[src/rtl/pwd_unlock_ctrl.sv]
// Password sequencer guarding the protected register-file memory.
// Collects key digits, checks them against the stored password, and grants
// memory access through o_unlock. Adds lockout after repeated failures, idle
// auto-relock, and password change while unlocked.
module pwd_unlock_ctrl #(
  parameter int unsigned PW_LEN   = 4,
  parameter int unsigned DIGIT_W  = 4,
  parameter int unsigned MAX_FAIL = 3,
  parameter int unsigned LOCK_CYC = 50_000_000,
  parameter int unsigned IDLE_CYC = 500_000_000,
  parameter logic [PW_LEN*DIGIT_W-1:0] PW_INIT = 16'h1234
) (
  input  logic                          clk,
  input  logic                          rst,
  input  logic [DIGIT_W-1:0]            key_in,
  input  logic                          en_key,
  input  logic                          access,
  input  logic                          relock,
  input  logic                          chg_pw,
  output logic                          o_unlock,
  output logic                          o_lockout,
  output logic                          o_chg_mode,
  output logic [$clog2(MAX_FAIL+1)-1:0] o_fail_cnt,
  output logic [$clog2(PW_LEN+1)-1:0]   o_digit_cnt
);

  localparam int unsigned PW_W   = PW_LEN * DIGIT_W;
  localparam int unsigned FAIL_W = $clog2(MAX_FAIL + 1);
  localparam int unsigned DCNT_W = $clog2(PW_LEN + 1);
  localparam int unsigned LOCK_W = $clog2(LOCK_CYC + 1);
  localparam int unsigned IDLE_W = $clog2(IDLE_CYC + 1);

  localparam logic [DCNT_W-1:0] DCNT_LAST  = DCNT_W'(PW_LEN - 1);
  localparam logic [FAIL_W-1:0] FAIL_LAST  = FAIL_W'(MAX_FAIL - 1);
  localparam logic [FAIL_W-1:0] FAIL_FULL  = FAIL_W'(MAX_FAIL);
  localparam logic [LOCK_W-1:0] LOCK_LAST  = LOCK_W'(LOCK_CYC - 1);
  localparam logic [IDLE_W-1:0] IDLE_LAST  = IDLE_W'(IDLE_CYC - 1);

  typedef enum logic [2:0] {
    S_IDLE,
    S_CHECK,
    S_UNLOCKED,
    S_NEWPW,
    S_LOCKOUT
  } state_t;

  state_t              state, state_n;
  logic [PW_W-1:0]     entry, entry_n;
  logic [PW_W-1:0]     pw, pw_n;
  logic [DCNT_W-1:0]   digit_cnt, digit_cnt_n;
  logic [FAIL_W-1:0]   fail_cnt, fail_cnt_n;
  logic [LOCK_W-1:0]   lock_tmr, lock_tmr_n;
  logic [IDLE_W-1:0]   idle_tmr, idle_tmr_n;
  logic [PW_W-1:0]     entry_shift;
  logic                last_digit;

  // Entry register with the strobed digit appended in the LSBs
  always_comb begin
    entry_shift = (entry << DIGIT_W) | PW_W'(key_in);
    last_digit  = (digit_cnt == DCNT_LAST);
  end

  // Next-state and next-value logic for the sequencer
  always_comb begin
    state_n     = state;
    entry_n     = entry;
    pw_n        = pw;
    digit_cnt_n = digit_cnt;
    fail_cnt_n  = fail_cnt;
    lock_tmr_n  = lock_tmr;
    idle_tmr_n  = idle_tmr;

    unique case (state)
      S_IDLE: begin
        if (relock) begin
          entry_n     = '0;
          digit_cnt_n = '0;
        end else if (en_key) begin
          entry_n = entry_shift;
          if (last_digit) begin
            digit_cnt_n = '0;
            state_n     = S_CHECK;
          end else begin
            digit_cnt_n = digit_cnt + DCNT_W'(1);
          end
        end
      end

      S_CHECK: begin
        entry_n = '0;
        if (entry == pw) begin
          fail_cnt_n = '0;
          idle_tmr_n = '0;
          state_n    = S_UNLOCKED;
        end else if (fail_cnt == FAIL_LAST) begin
          fail_cnt_n = FAIL_FULL;
          lock_tmr_n = '0;
          state_n    = S_LOCKOUT;
        end else begin
          fail_cnt_n = fail_cnt + FAIL_W'(1);
          state_n    = S_IDLE;
        end
      end

      S_UNLOCKED: begin
        if (access) begin
          idle_tmr_n = '0;
        end else if (idle_tmr != IDLE_LAST) begin
          idle_tmr_n = idle_tmr + IDLE_W'(1);
        end
        if (relock) begin
          state_n = S_IDLE;
        end else if (chg_pw) begin
          entry_n     = '0;
          digit_cnt_n = '0;
          state_n     = S_NEWPW;
        end else if (!access && idle_tmr == IDLE_LAST) begin
          state_n = S_IDLE;
        end
      end

      S_NEWPW: begin
        if (relock) begin
          entry_n     = '0;
          digit_cnt_n = '0;
          state_n     = S_IDLE;
        end else if (en_key) begin
          if (last_digit) begin
            pw_n        = entry_shift;
            entry_n     = '0;
            digit_cnt_n = '0;
            idle_tmr_n  = '0;
            state_n     = S_UNLOCKED;
          end else begin
            entry_n     = entry_shift;
            digit_cnt_n = digit_cnt + DCNT_W'(1);
          end
        end
      end

      S_LOCKOUT: begin
        if (lock_tmr == LOCK_LAST) begin
          fail_cnt_n = '0;
          state_n    = S_IDLE;
        end else begin
          lock_tmr_n = lock_tmr + LOCK_W'(1);
        end
      end

      default: begin
        entry_n     = '0;
        digit_cnt_n = '0;
        state_n     = S_IDLE;
      end
    endcase
  end

  // State, datapath registers and registered status outputs
  always_ff @(posedge clk or posedge rst) begin
    if (rst) begin
      state      <= S_IDLE;
      entry      <= '0;
      pw         <= PW_INIT;
      digit_cnt  <= '0;
      fail_cnt   <= '0;
      lock_tmr   <= '0;
      idle_tmr   <= '0;
      o_unlock   <= 1'b0;
      o_lockout  <= 1'b0;
      o_chg_mode <= 1'b0;
    end else begin
      state      <= state_n;
      entry      <= entry_n;
      pw         <= pw_n;
      digit_cnt  <= digit_cnt_n;
      fail_cnt   <= fail_cnt_n;
      lock_tmr   <= lock_tmr_n;
      idle_tmr   <= idle_tmr_n;
      o_unlock   <= (state_n == S_UNLOCKED);
      o_lockout  <= (state_n == S_LOCKOUT);
      o_chg_mode <= (state_n == S_NEWPW);
    end
  end

  // Counters are registers already; expose them directly
  always_comb begin
    o_fail_cnt  = fail_cnt;
    o_digit_cnt = digit_cnt;
  end

endmodule

[config.mk]
export PLATFORM = asap7
export DESIGN_NAME = pwd_unlock_ctrl
export DESIGN_NICKNAME = d
export VERILOG_FILES = /design/src/rtl/pwd_unlock_ctrl.sv
export SDC_FILE = /design/constraint.sdc
export NUM_CORES = 1
export LEC_CHECK = 0
export BUFFER_PORTS_ARGS = -buffer_cell BUFx4_ASAP7_75t_R
export CAP_MARGIN = 40
export CORE_UTILIZATION = 65
export CORNER = WC
export DETAILED_ROUTE_END_ITERATION = 8
export PLACE_DENSITY = 0.85
export SYNTH_ARGS = -nofsm -noshare
export SYNTH_HDL_FRONTEND = slang
export SYNTH_SLANG_ARGS = --single-unit
export TNS_END_PERCENT = 100
[constraint.sdc]
# times in ps, capacitances in fF
create_clock -name clk -period 1830 [get_ports clk]
set_input_delay 183 -clock clk [delete_from_list [all_inputs] [get_ports clk]]
set_output_delay 183 -clock clk [all_outputs]
set_load 0.5 [all_outputs]
==> After elaboration in Yosys (flattened, before gate mapping) <==
Index checks and enable logic that the tools add are counted.
{ "word_totals": {"input_bits": 10, "word_cells": 100, "reg_bits": 98, "output_inout_bits": 8} }
{ "op_classes": {"n_addsub": 4, "eq_ne": 27, "n_reduce_logical": 13, "mux": 42, "bitwise": 4} }
{ "op_table": {"columns": ["operator", "count"], "rows": [
  ["$mux 29", 6],
  ["$mux 16", 7],
  ["$pmux 29 s3", 1],
  ["$mux 26", 3],
  ["$pmux 16 s4", 1],
  ["$pmux 26 s2", 1],
  ["$mux 3", 17],
  ["$add 29x1->29 const B", 1],
  ["$eq 29x29->1 const B", 1],
  ["$ne 29x29->1 const B", 1],
  ["$add 26x1->26 const B", 1],
  ["$eq 26x26->1 const B", 1],
  ["$ne 2x2->1 const B", 10],
  ["$eq 16x16->1", 1],
  ["$or 16x4->16", 1],
  ["$eq 3x2->1 const B", 5],
  ["$pmux 3 s5", 1],
  ["$reduce_and 4->1", 3],
  ["$ne 3x3->1 const B", 3],
  ["$pmux 3 s3", 1],
  ["$eq 3x3->1 const B", 2],
  ["$mux 2", 3],
  ["$reduce_and 6->1", 1],
  ["$reduce_and 5->1", 1],
  ["14 further kinds", 17]
]} }

==> Depth between registers and ports, before layout <==
Gate-level depths: netlist of run 1.
{ "logic_depth": {"ltp_word": 7, "mapped_depth": 11, "ltp_nobuf": 7} }

==> Worst setup path after synthesis of run 1 <==
OpenSTA, ideal clock, no wires.
{ "synth_path": {"kind": "reg-to-reg", "from": "reg idle_tmr[0]", "to": "reg idle_tmr[21]", "setup_time_ps": 32.4, "period_less_slack_ps": 619.1, "setup_slack_ps": 1210.9, "stages_incl_launch_ff": 10, "arrival_ps": 586.6, "path_buffers": 2, "path_cell_list": "DFFASRHQNx1 > BUFx6f > OR4x2 > OR5x2 > OR4x2 > OR3x1 > OR3x1 > OAI21x1 > OA211x2 > BUFx6f"} }
{ "synth_via": {"elab_chain_cells": 4, "word_cells_on_any_way": 7, "cone_classes": "add/sub: 1; eq/ne: 2; mux: 3; reduce/logical: 1"} }
{ "synth_lines": {"columns": ["element", "line_no", "text"], "rows": [
  ["start: declaration", "53", "logic [IDLE_W-1:0] idle_tmr, idle_tmr_n;"],
  ["start signal: assignment", "178", "idle_tmr <= idle_tmr_n;"],
  ["$add 29x1->29", "109", "idle_tmr_n = idle_tmr + IDLE_W'(1);"],
  ["$mux 29", "108", "end else if (idle_tmr != IDLE_LAST) begin"],
  ["$mux 29", "106", "if (access) begin"],
  ["$pmux 29 s3", "73", "unique case (state)"]
]} }
Parallel ways exist; a longest one is shown, timed or not. The select of a mux whose other input is x is not followed.
A chain may end at the register's enable or synchronous reset.

==> impl_metrics.toml, run 1 <==
[outcome]
status = "completed"

[placed_design]
place_congestion = 0.555
dp_hpwl_um = 875
portBuffers = 17

[timing]
hold_violations = 0
finalSetupViolCount = 0
rsz0062_at_grt = "no"
max-slew-margin-rel = 0.127
min_period_over_period = 0.375
tns_ps = 0
slew_viol_final = 0
fin_crit_ps = 687
tightest_slew_ps = 279
skew_ps = 7.91
clock.fmax_mhz = 1460

[synthesis]
avgSynthCellArea_sq_um = 0.150
yosys_warnings = 1
syn_inst = 522
ys_seq_elements = 97
ys_top_cells_by_area = "DFFASRHQNx1 (47%), OAI22x1 (4.3%), XNOR2x2 (3.7%), BUFx2 (3.6%), OR3x1 (3.5%)"
netlist_area_sq_um = 78.5
yosys.area.top_type = "DFFASRHQNx1"
synth-seq-area-share = 0.469
synthDistinctLibCells = 34
netlist.area_leader.share = 0.469

[detailed_routing]
m4_length_um = 118
routedLengthm2_um = 425
vias_per_cell = 7.35
drtIter0Drc = 111
ant_nets = 0
wl_m3_um = 688
routed_wl_mm = 1.25
vias = 5060
dr.pass1.iters = 4
drc = 0
post_drt_wl_per_cell_um = 1.82

[floorplan]
fp.dieH_um = 13.0
ios = 18
initial_core_util = 0.666
core_area_sq_um = 118
rows = 40
die_w_um = 13.0
die_area_sq_um = 169

[power_and_ir_drop]
powerDensity_mw_per_mm2 = 1360
peakVddDrop_mv = 1.34
p_leak_nw = 848

[clock_tree]
cts_hold_buffers = 0
cts_tree = "done"
h-tree-depth = 3
worstSkewPairLatency_ps = 97
cts_root_buf = "BUFx4"
numCtsBuffers = 9
postCtsSetupBuffers = 0
clockBufferDepth = 2
clkTransAtPathRegs_ps = 43
clock_sinks = 97
post_cts_resized = 0

[global_routing]
grt_use_m2 = 0.214
track_usage = 0.0945
grt_busiest_layer = "M2"
first_global_vias = 4638
grt_pass1_wl_mm = 2.11
use_m3 = 0.202
grt_max_degree = 64
grtUsagem4 = 0.0268
globalRouteOverflowTotal = 0

[critical_path]
crit_path_start_kind = "register"
critical_path_arrival_ps = 753
r2r_slack_ps = 1143
critPathKind = "register to register"
critPathMaxFanout = 32
crit_path_end_kind = "register"
cp_data_required_time_ps = 1896

[hold_path]
hold_class = "register to register"

[flow_run]
drv_cap = 0

[finish]
fillCellCount = 592
fin_nets = 613
areaGrowthSynthToFinish_pct = 8.04
antenna_cells = 0
postLayoutCoreUtil = 0.720
drive_gt1_frac = 0.234
ff_latch_area_sq_um = 36.8
multi_input_area_sq_um = 35.7
-- final timing paths --
kind,endpoint,depth (start not counted),start
min in group asynchronous,idle_tmr[2]$_DFFE_PP0P_,2,rst
worst max register to register,lock_tmr[15]$_DFFE_PP0P_,8,o_lockout$_DFF_PP0_
worst min-delay path,lock_tmr[20]$_DFFE_PP0P_,1,lock_tmr[20]$_DFFE_PP0P_
worst max-delay path,lock_tmr[15]$_DFFE_PP0P_,8,o_lockout$_DFF_PP0_
max in group asynchronous,pw[2]$_DFFE_PP1P_,3,rst
worst min register to register,lock_tmr[20]$_DFFE_PP0P_,1,lock_tmr[20]$_DFFE_PP0P_
-- cells in the final DEF, fill, tap and decap left out, drive strengths merged --
cell       instances
OR2               17
DFFASRHQN         97
OAI22             23
OA211             17
AO32              12
NOR3               2
OAI21             23
AND2              27
OR4               23
INV               48
OR3               31
NOR2              22
OR5                5
AND4               3
TIEHI             97
OA21              13
XOR2               6
NAND2             20
AND5               5
AOI211             1
BUF               34
AO21              24
XNOR2             18
AO211              1
AO221              1
AND3              17
AO22               1
AOI21             20
-- critical path, cell delays in order, from the launching register on --
cell and delay, ps:
DFFASRHQNx1 137, INVx1 48, OR3x1 85, OR3x1 55, AO21x1 37, BUFx2 76, AO21x1 103, OR4x1 79
AOI21x1 20
-- power breakdown --
group          switching (mW)  internal [mW]  leakage, nW
sequential             0.0112         0.0463          208
combinational          0.0145         0.0153          611
clock                  0.0159         0.0117         28.9
-- state kept, by name, summed over array words and instances (netlist names) --
name,flops
o_fail_cnt,2
state,2
entry,16
lock_tmr,26
pw,16
idle_tmr,29
o_unlock,1
o_digit_cnt,3
o_lockout,1
o_chg_mode,1
-- area by class of cell --
cell class                      count  area share
Sequential cell                    97       0.434
Multi-Input combinational cell    332       0.421
Tie cell                           97      0.0500
Tap cell                           80      0.0275
Timing Repair Buffer               21      0.0239
Inverter                           45      0.0237
Clock buffer                       13      0.0170
Clock inverter                      3     0.00327
-- cells in the mapped netlist (all sizes together) --
library cell,instances
OAI22,23
AND3,17
AND4,3
OR5,5
NOR2,22
AND5,5
OA21,13
NOR3,2
AO211,1
AO32,12
AO21,24
OR2,17
XNOR2,18
AOI21,20
AND2,27
OR3,31
TIEHI,1
AO221,1
BUF,47
OA211,17
AOI211,1
OAI21,23
OR4,23
AO22,1
DFFASRHQN,97
NAND2,20
INV,45
XOR2,6
-- metrics by stage --
step | setup WS [ps] | power, mW | hold slack [ps] | cells | cell area, sq um
2_1_floorplan | 1045 | 0.0866 | 80.2 | 618 | 82.7
3_3_place_gp | 1159 | 0.0882 | 85.1 | 672 | 83.1
3_5_place_dp | 1154 | 0.0888 | 84.4 | 672 | 83.1
4_1_cts | 1156 | 0.116 | 83.6 | 688 | 84.8
5_1_grt | 1127 | 0.119 | 86.7 | 688 | 84.8
6_report | 1143 | 0.116 | 83.8 | 688 | 84.8
-- kinds of logic after synthesis --
| kind of cell | synth area share |
|---|---|
| xor+xnor | 0.0491 |
| compound gates | 0.202 |
| simple gates | 0.203 |
| buf+inv | 0.0762 |
| other cells | 0.000557 |
| flops | 0.469 |
-- routing by layer --
layer  vias to the layer above  part of all wire
M2                        2866              0.34
M4                          24             0.094
M7                           -                 0
M1                        1878                 -
M6                           0                 0
M3                         292              0.55
M5                           0             0.014
Power figures use the tool's default switching activity.
==> run 2: changes to the inputs <==
--- a/config.mk
+++ b/config.mk
@@ -7,10 +7,10 @@
 export LEC_CHECK = 0
 export BUFFER_PORTS_ARGS = -buffer_cell BUFx4_ASAP7_75t_R
 export CAP_MARGIN = 40
-export CORE_UTILIZATION = 65
+export CORE_UTILIZATION = 56
 export CORNER = WC
 export DETAILED_ROUTE_END_ITERATION = 8
-export PLACE_DENSITY = 0.85
+export PLACE_DENSITY = 0.78
 export SYNTH_ARGS = -nofsm -noshare
 export SYNTH_HDL_FRONTEND = slang
 export SYNTH_SLANG_ARGS = --single-unit
==> constraint.sdc (replaced) <==
# times in ps, capacitances in fF
create_clock -name clk -period 560 [get_ports clk]
set_input_delay 56 -clock clk [delete_from_list [all_inputs] [get_ports clk]]
set_output_delay 56 -clock clk [all_outputs]
set_load 0.5 [all_outputs]
==> impl_metrics.toml, run 2 (same netlist as run 1, synthesis figures left out) <==
[outcome]
status = "completed"

[placed_design]
place_congestion = 0.559
portBuffers = 17
dp_hpwl_mm = 1.01
post-place-ws_ps = -0.898
placed_area_sq_um = 87.7

[finish]
final_cell_mix = "DFFASRHQNx1 (97), TIEHIx1 (97), BUFx2 (68)"
reg_top3 = "idle_tmr: 29 flops, lock_tmr: 26 flops"
fillCellCount = 708
final_area_sq_um = 90.3
antenna_cells = 0
fin_nets = 683
drive_gt1_frac = 0.311
areaGrowthSynthToFinish_pct = 15.1
largest_register_ffs = 29
top_register = "idle_tmr"

[timing]
hold_violations = 0
slew_viol_final = 0
clock.fmax_mhz = 1790
rsz0062_at_grt = "yes"
max-slew-margin-rel = 0.248
tightest_slew_ps = 241
skew_ps = 6.16
min_period_over_period = 0.997
setup_slack_ps = 1.76
whs_ps = 11.8
finalSetupViolCount = 0
fin_crit_ps = 558

[detailed_routing]
vias_per_cell = 6.98
m4_length_um = 104
routedLengthm2_um = 482
post_drt_wl_per_cell_um = 1.79
drtIter0Drc = 178
vias = 5316
wl_m3_um = 749
routed_wl_mm = 1.36
dr.pass1.iters = 4
drc = 0
ant_nets = 0

[power_and_ir_drop]
powerDensity_mw_per_mm2 = 4450
peakVddDrop_mv = 1.47
p_leak_nw = 952

[clock_tree]
worstSkewPairLatency_ps = 94
cts_root_buf = "BUFx4"
numCtsBuffers = 9
clockBufferDepth = 2
clkTransAtPathRegs_ps = 39
h-tree-depth = 3
cts_tree = "done"
clock_sinks = 97

[flow_run]
drv_cap = 0

[global_routing]
globalRouteOverflowTotal = 0
grt_pass1_wl_mm = 2.29
first_global_vias = 5054
grt_max_degree = 59
track_usage = 0.0895

[floorplan]
initial_core_util = 0.574
core_area_sq_um = 137
ios = 18
die_w_um = 13.8
die_area_sq_um = 191
fp.dieH_um = 13.8
rows = 43

[critical_path]
critical_path_arrival_ps = 625
r2r_start = "idle_tmr[3]$_DFFE_PP0P_"
critPathMaxFanout = 4
crit_cells = 7
slowest_stage = "DFFASRHQNx1"
path_buf_inv = 0
endpoint = "idle_tmr[22]$_DFFE_PP0P_"
critPathKind = "register to register"
crit_path_start_kind = "register"
cp_data_required_time_ps = 627
slowest_delay_ps = 99
r2r-end = "idle_tmr[22]$_DFFE_PP0P_"
critical_path.top_delay_family = "simple AND/OR/NAND/NOR gates"
path_cells = "OR4x2, OR5x2, OR4x2, OR3x1, OR4x1, OAI21x1, AND3x1"
worst_r2r_path_depth = 7
worstSetupStartpoint = "idle_tmr[3]$_DFFE_PP0P_"
crit_path_end_kind = "register"
path_common_cell = "OR4x2"
r2r_slack_ps = 2

[hold_path]
hold_class = "input port to async pin"
run 2: worst reg2reg max path: stages (launching register included):
cell and delay (ps):
DFFASRHQNx1 99, OR4x2 79, OR5x2 92, OR4x2 78, OR3x1 58, OR4x1 65
OAI21x1 22, AND3x1 39
run 2: where the power goes:
group,switching (mW),leakage [nW],internal [mW]
sequential,0.0219,208,0.151
combinational,0.0683,712,0.0662
clock,0.0490,31.4,0.0445
total,0.139,952,0.262
run 2: worst min-delay path by stage:
| stage | to | slack, ps | cells past startpoint |
|---|---|---|---|
| floorplan | entry[0]$_DFFE_PP0P_ | 61 | 2 |
| global placement | lock_tmr[20]$_DFFE_PP0P_ | 86 | 1 |
| detailed placement | pw[11]$_DFFE_PP0P_ | 87 | 1 |
| CTS | idle_tmr[0]$_DFFE_PP0P_ | 18 | 2 |
| global route | entry[3]$_DFFE_PP0P_ | 14 | 4 |
| finish | idle_tmr[8]$_DFFE_PP0P_ | 12 | 2 |
run 2: layout make-up:
type,instances,area (sq um),area share
Tap cell,86,2.51,0.0278
Sequential cell,97,36.8,0.407
Timing Repair Buffer,91,7.33,0.0812
Inverter,45,2.01,0.0223
Tie cell,97,4.24,0.0470
Clock buffer,13,1.68,0.0186
Clock inverter,1,0.0875,0.000969
Multi-Input combinational cell,332,35.7,0.395
run 2: metal layers:
layer | GRT usage | share of wire
M2 | 0.199 | 0.35
M3 | 0.195 | 0.55
M4 | 0.0167 | 0.076
M5 | 0.0247 | 0.020
M6 | 0 | 0
M7 | 0 | 0
run 2: metrics by stage:
stage	std cells	util	TNS, ps	total power, mW
after floorplan	618	-	-284	0.281
after global placement	736	0.641	0	0.304
after detailed placement	736	0.641	-0.898	0.307
after CTS	755	0.657	0	0.400
after global routing	762	0.661	-19.4	0.417
final	762	0.661	0	0.402
run 2: timing repair:
item | in CTS | in global routing
hold buffers | 4 | 0
endpoints found under the hold margin | 6 | 0
pin swaps | 3 | 6
gates resized for setup | 0 | 0
setup endpoints to repair | 2 | 2
setup buffers | 1 | 7
==> run 3: changes to the inputs <==
--- a/config.mk
+++ b/config.mk
@@ -10,7 +10,7 @@
 export CORE_UTILIZATION = 56
 export CORNER = WC
 export DETAILED_ROUTE_END_ITERATION = 8
-export PLACE_DENSITY = 0.78
+export PLACE_DENSITY_LB_ADDON = 0.08
 export SYNTH_ARGS = -nofsm -noshare
 export SYNTH_HDL_FRONTEND = slang
 export SYNTH_SLANG_ARGS = --single-unit
==> impl_metrics.toml, run 3 (same netlist as run 1, synthesis figures left out) <==
[timing]
clock.fmax_mhz = 1790
slew_viol_final = 0
finalSetupViolCount = 0
max-slew-margin-rel = 0.151
tightest_slew_ps = 272
rsz0062_at_grt = "yes"
skew_ps = 7.50
fin_crit_ps = 558
whs_ps = 8.91
hold_violations = 0
min_period_over_period = 0.996
setup_slack_ps = 2.16

[critical_path]
r2r-end = "idle_tmr[28]$_DFFE_PP0P_"
slowest_delay_ps = 99
crit_path_end_kind = "register"
r2r_start = "idle_tmr[1]$_DFFE_PP0P_"
path_cells = "OR4x2, OR5x2, OR3x1, OR5x1, OR4x1, OAI22x1, AO21x1"
crit_path_start_kind = "register"
path_buf_inv = 0
critical_path_arrival_ps = 629
worst_r2r_path_depth = 7
critPathKind = "register to register"
critical_path.top_delay_family = "simple AND/OR/NAND/NOR gates"
slowest_stage = "DFFASRHQNx1"
r2r_slack_ps = 2
cp_data_required_time_ps = 631
critPathMaxFanout = 4

[clock_tree]
clock_sinks = 97
numCtsBuffers = 9
worstSkewPairLatency_ps = 97
clockBufferDepth = 2
h-tree-depth = 3
clkTransAtPathRegs_ps = 40
cts_tree = "done"
cts_root_buf = "BUFx4"

[power_and_ir_drop]
p_leak_nw = 966
intPower_mw = 0.269
p_clk_frac = 0.250
total_power_mw = 0.410
seqPwrFrac = 0.422
powerDensity_mw_per_mm2 = 4510
power_frac_comb = 0.329
swShare = 0.342
peakVddDrop_mv = 1.75
power_switching_mw = 0.140

[floorplan]
initial_core_util = 0.574
die_area_sq_um = 191
core_area_sq_um = 137
ios = 18
die_w_um = 13.8
rows = 43
fp.dieH_um = 13.8

[detailed_routing]
ant_nets = 0
routedLengthm2_um = 505
wl_m3_um = 787
m4_length_um = 87
post_drt_wl_per_cell_um = 1.83
drtIter0Drc = 133
dr.pass1.iters = 4
routed_wl_mm = 1.41
vias = 5379
vias_per_cell = 6.99
drc = 0

[global_routing]
grtUsagem4 = 0.0157
first_global_vias = 5110
globalRouteOverflowTotal = 0
grt_pass1_wl_mm = 2.33
grt_use_m2 = 0.192
track_usage = 0.0923
use_m3 = 0.210
grt_max_degree = 67
grt_busiest_layer = "M3"

[finish]
postLayoutCoreUtil = 0.665
drive_gt1_frac = 0.318
areaGrowthSynthToFinish_pct = 15.9
antenna_cells = 0
final_cell_mix = "DFFASRHQNx1 (97), TIEHIx1 (97), BUFx2 (74)"
top_register = "idle_tmr"
fin_nets = 688
reg_top3 = "idle_tmr: 29 flops, lock_tmr: 26 flops"
largest_register_ffs = 29

[placed_design]
place_congestion = 0.555
dp_hpwl_mm = 1.01
post-place-ws_ps = -1.36
portBuffers = 17

[flow_run]
drv_cap = 0

[hold_path]
hold_class = "input port to async pin"

[outcome]
status = "completed"
## run 3: area by class of cell
| type | instances | area [sq um] |
|---|---|---|
| Clock buffer | 16 | 2.03 |
| Fill cell | 733 | 45.7 |
| Inverter | 45 | 2.01 |
| Multi-Input combinational cell | 333 | 35.8 |
| Sequential cell | 97 | 36.8 |
| Tap cell | 86 | 2.51 |
| Tie cell | 97 | 4.24 |
| Timing Repair Buffer | 95 | 7.60 |
## run 3: worst max-delay path by stage
stage	depth (start not counted)	start	to
after global placement	7	idle_tmr[3]$_DFFE_PP0P_	idle_tmr[28]$_DFFE_PP0P_
after floorplan	9	idle_tmr[0]$_DFFE_PP0P_	idle_tmr[21]$_DFFE_PP0P_
after detailed placement	7	idle_tmr[3]$_DFFE_PP0P_	idle_tmr[28]$_DFFE_PP0P_
after global routing	7	idle_tmr[1]$_DFFE_PP0P_	idle_tmr[28]$_DFFE_PP0P_
after CTS	7	idle_tmr[0]$_DFFE_PP0P_	idle_tmr[22]$_DFFE_PP0P_
final	7	idle_tmr[1]$_DFFE_PP0P_	idle_tmr[28]$_DFFE_PP0P_
## run 3: through the flow
stage / instances / instance area (sq um) / TNS, ps
floorplan: 618 / 82.8 / -284
global placement: 739 / 87.8 / 0
detailed placement: 739 / 87.8 / -1.36
CTS: 761 / 90.3 / -0.0298
global route: 769 / 90.9 / -20.6
finish: 769 / 90.9 / 0
## run 3: routing by layer
layer  up-vias  share of wire
M1        2030              -
M2        3069           0.36
M3         248           0.56
M4          32          0.062
M5           0          0.022
M6           0              0
M7           -              0
## run 3: timing repair
action                                 4_1_cts  5_1_grt
pin swaps                                    4        5
resized for setup                            0        1
setup endpoints to repair                    5       11
endpoints found under the hold margin        8        0
hold buffers                                 4        0
setup buffers                                2        7
gates cloned                                 0        1
## run 3: worst reg2reg max path: stages (launching register included)
cell         delay [ps]
DFFASRHQNx1          99
OR4x2                80
OR5x2                91
OR3x1                52
OR5x1                87
OR4x1                72
OAI22x1              25
AO21x1               28
## run 3: power by group through the flow
stage	logic, mW	clock network [mW]	registers, mW
6_report	0.135	0.102	0.173
2_1_floorplan	0.0989	0	0.182
3_3_place_gp	0.130	0	0.176
3_5_place_dp	0.132	0	0.176
5_1_grt	0.142	0.109	0.175
4_1_cts	0.133	0.103	0.173
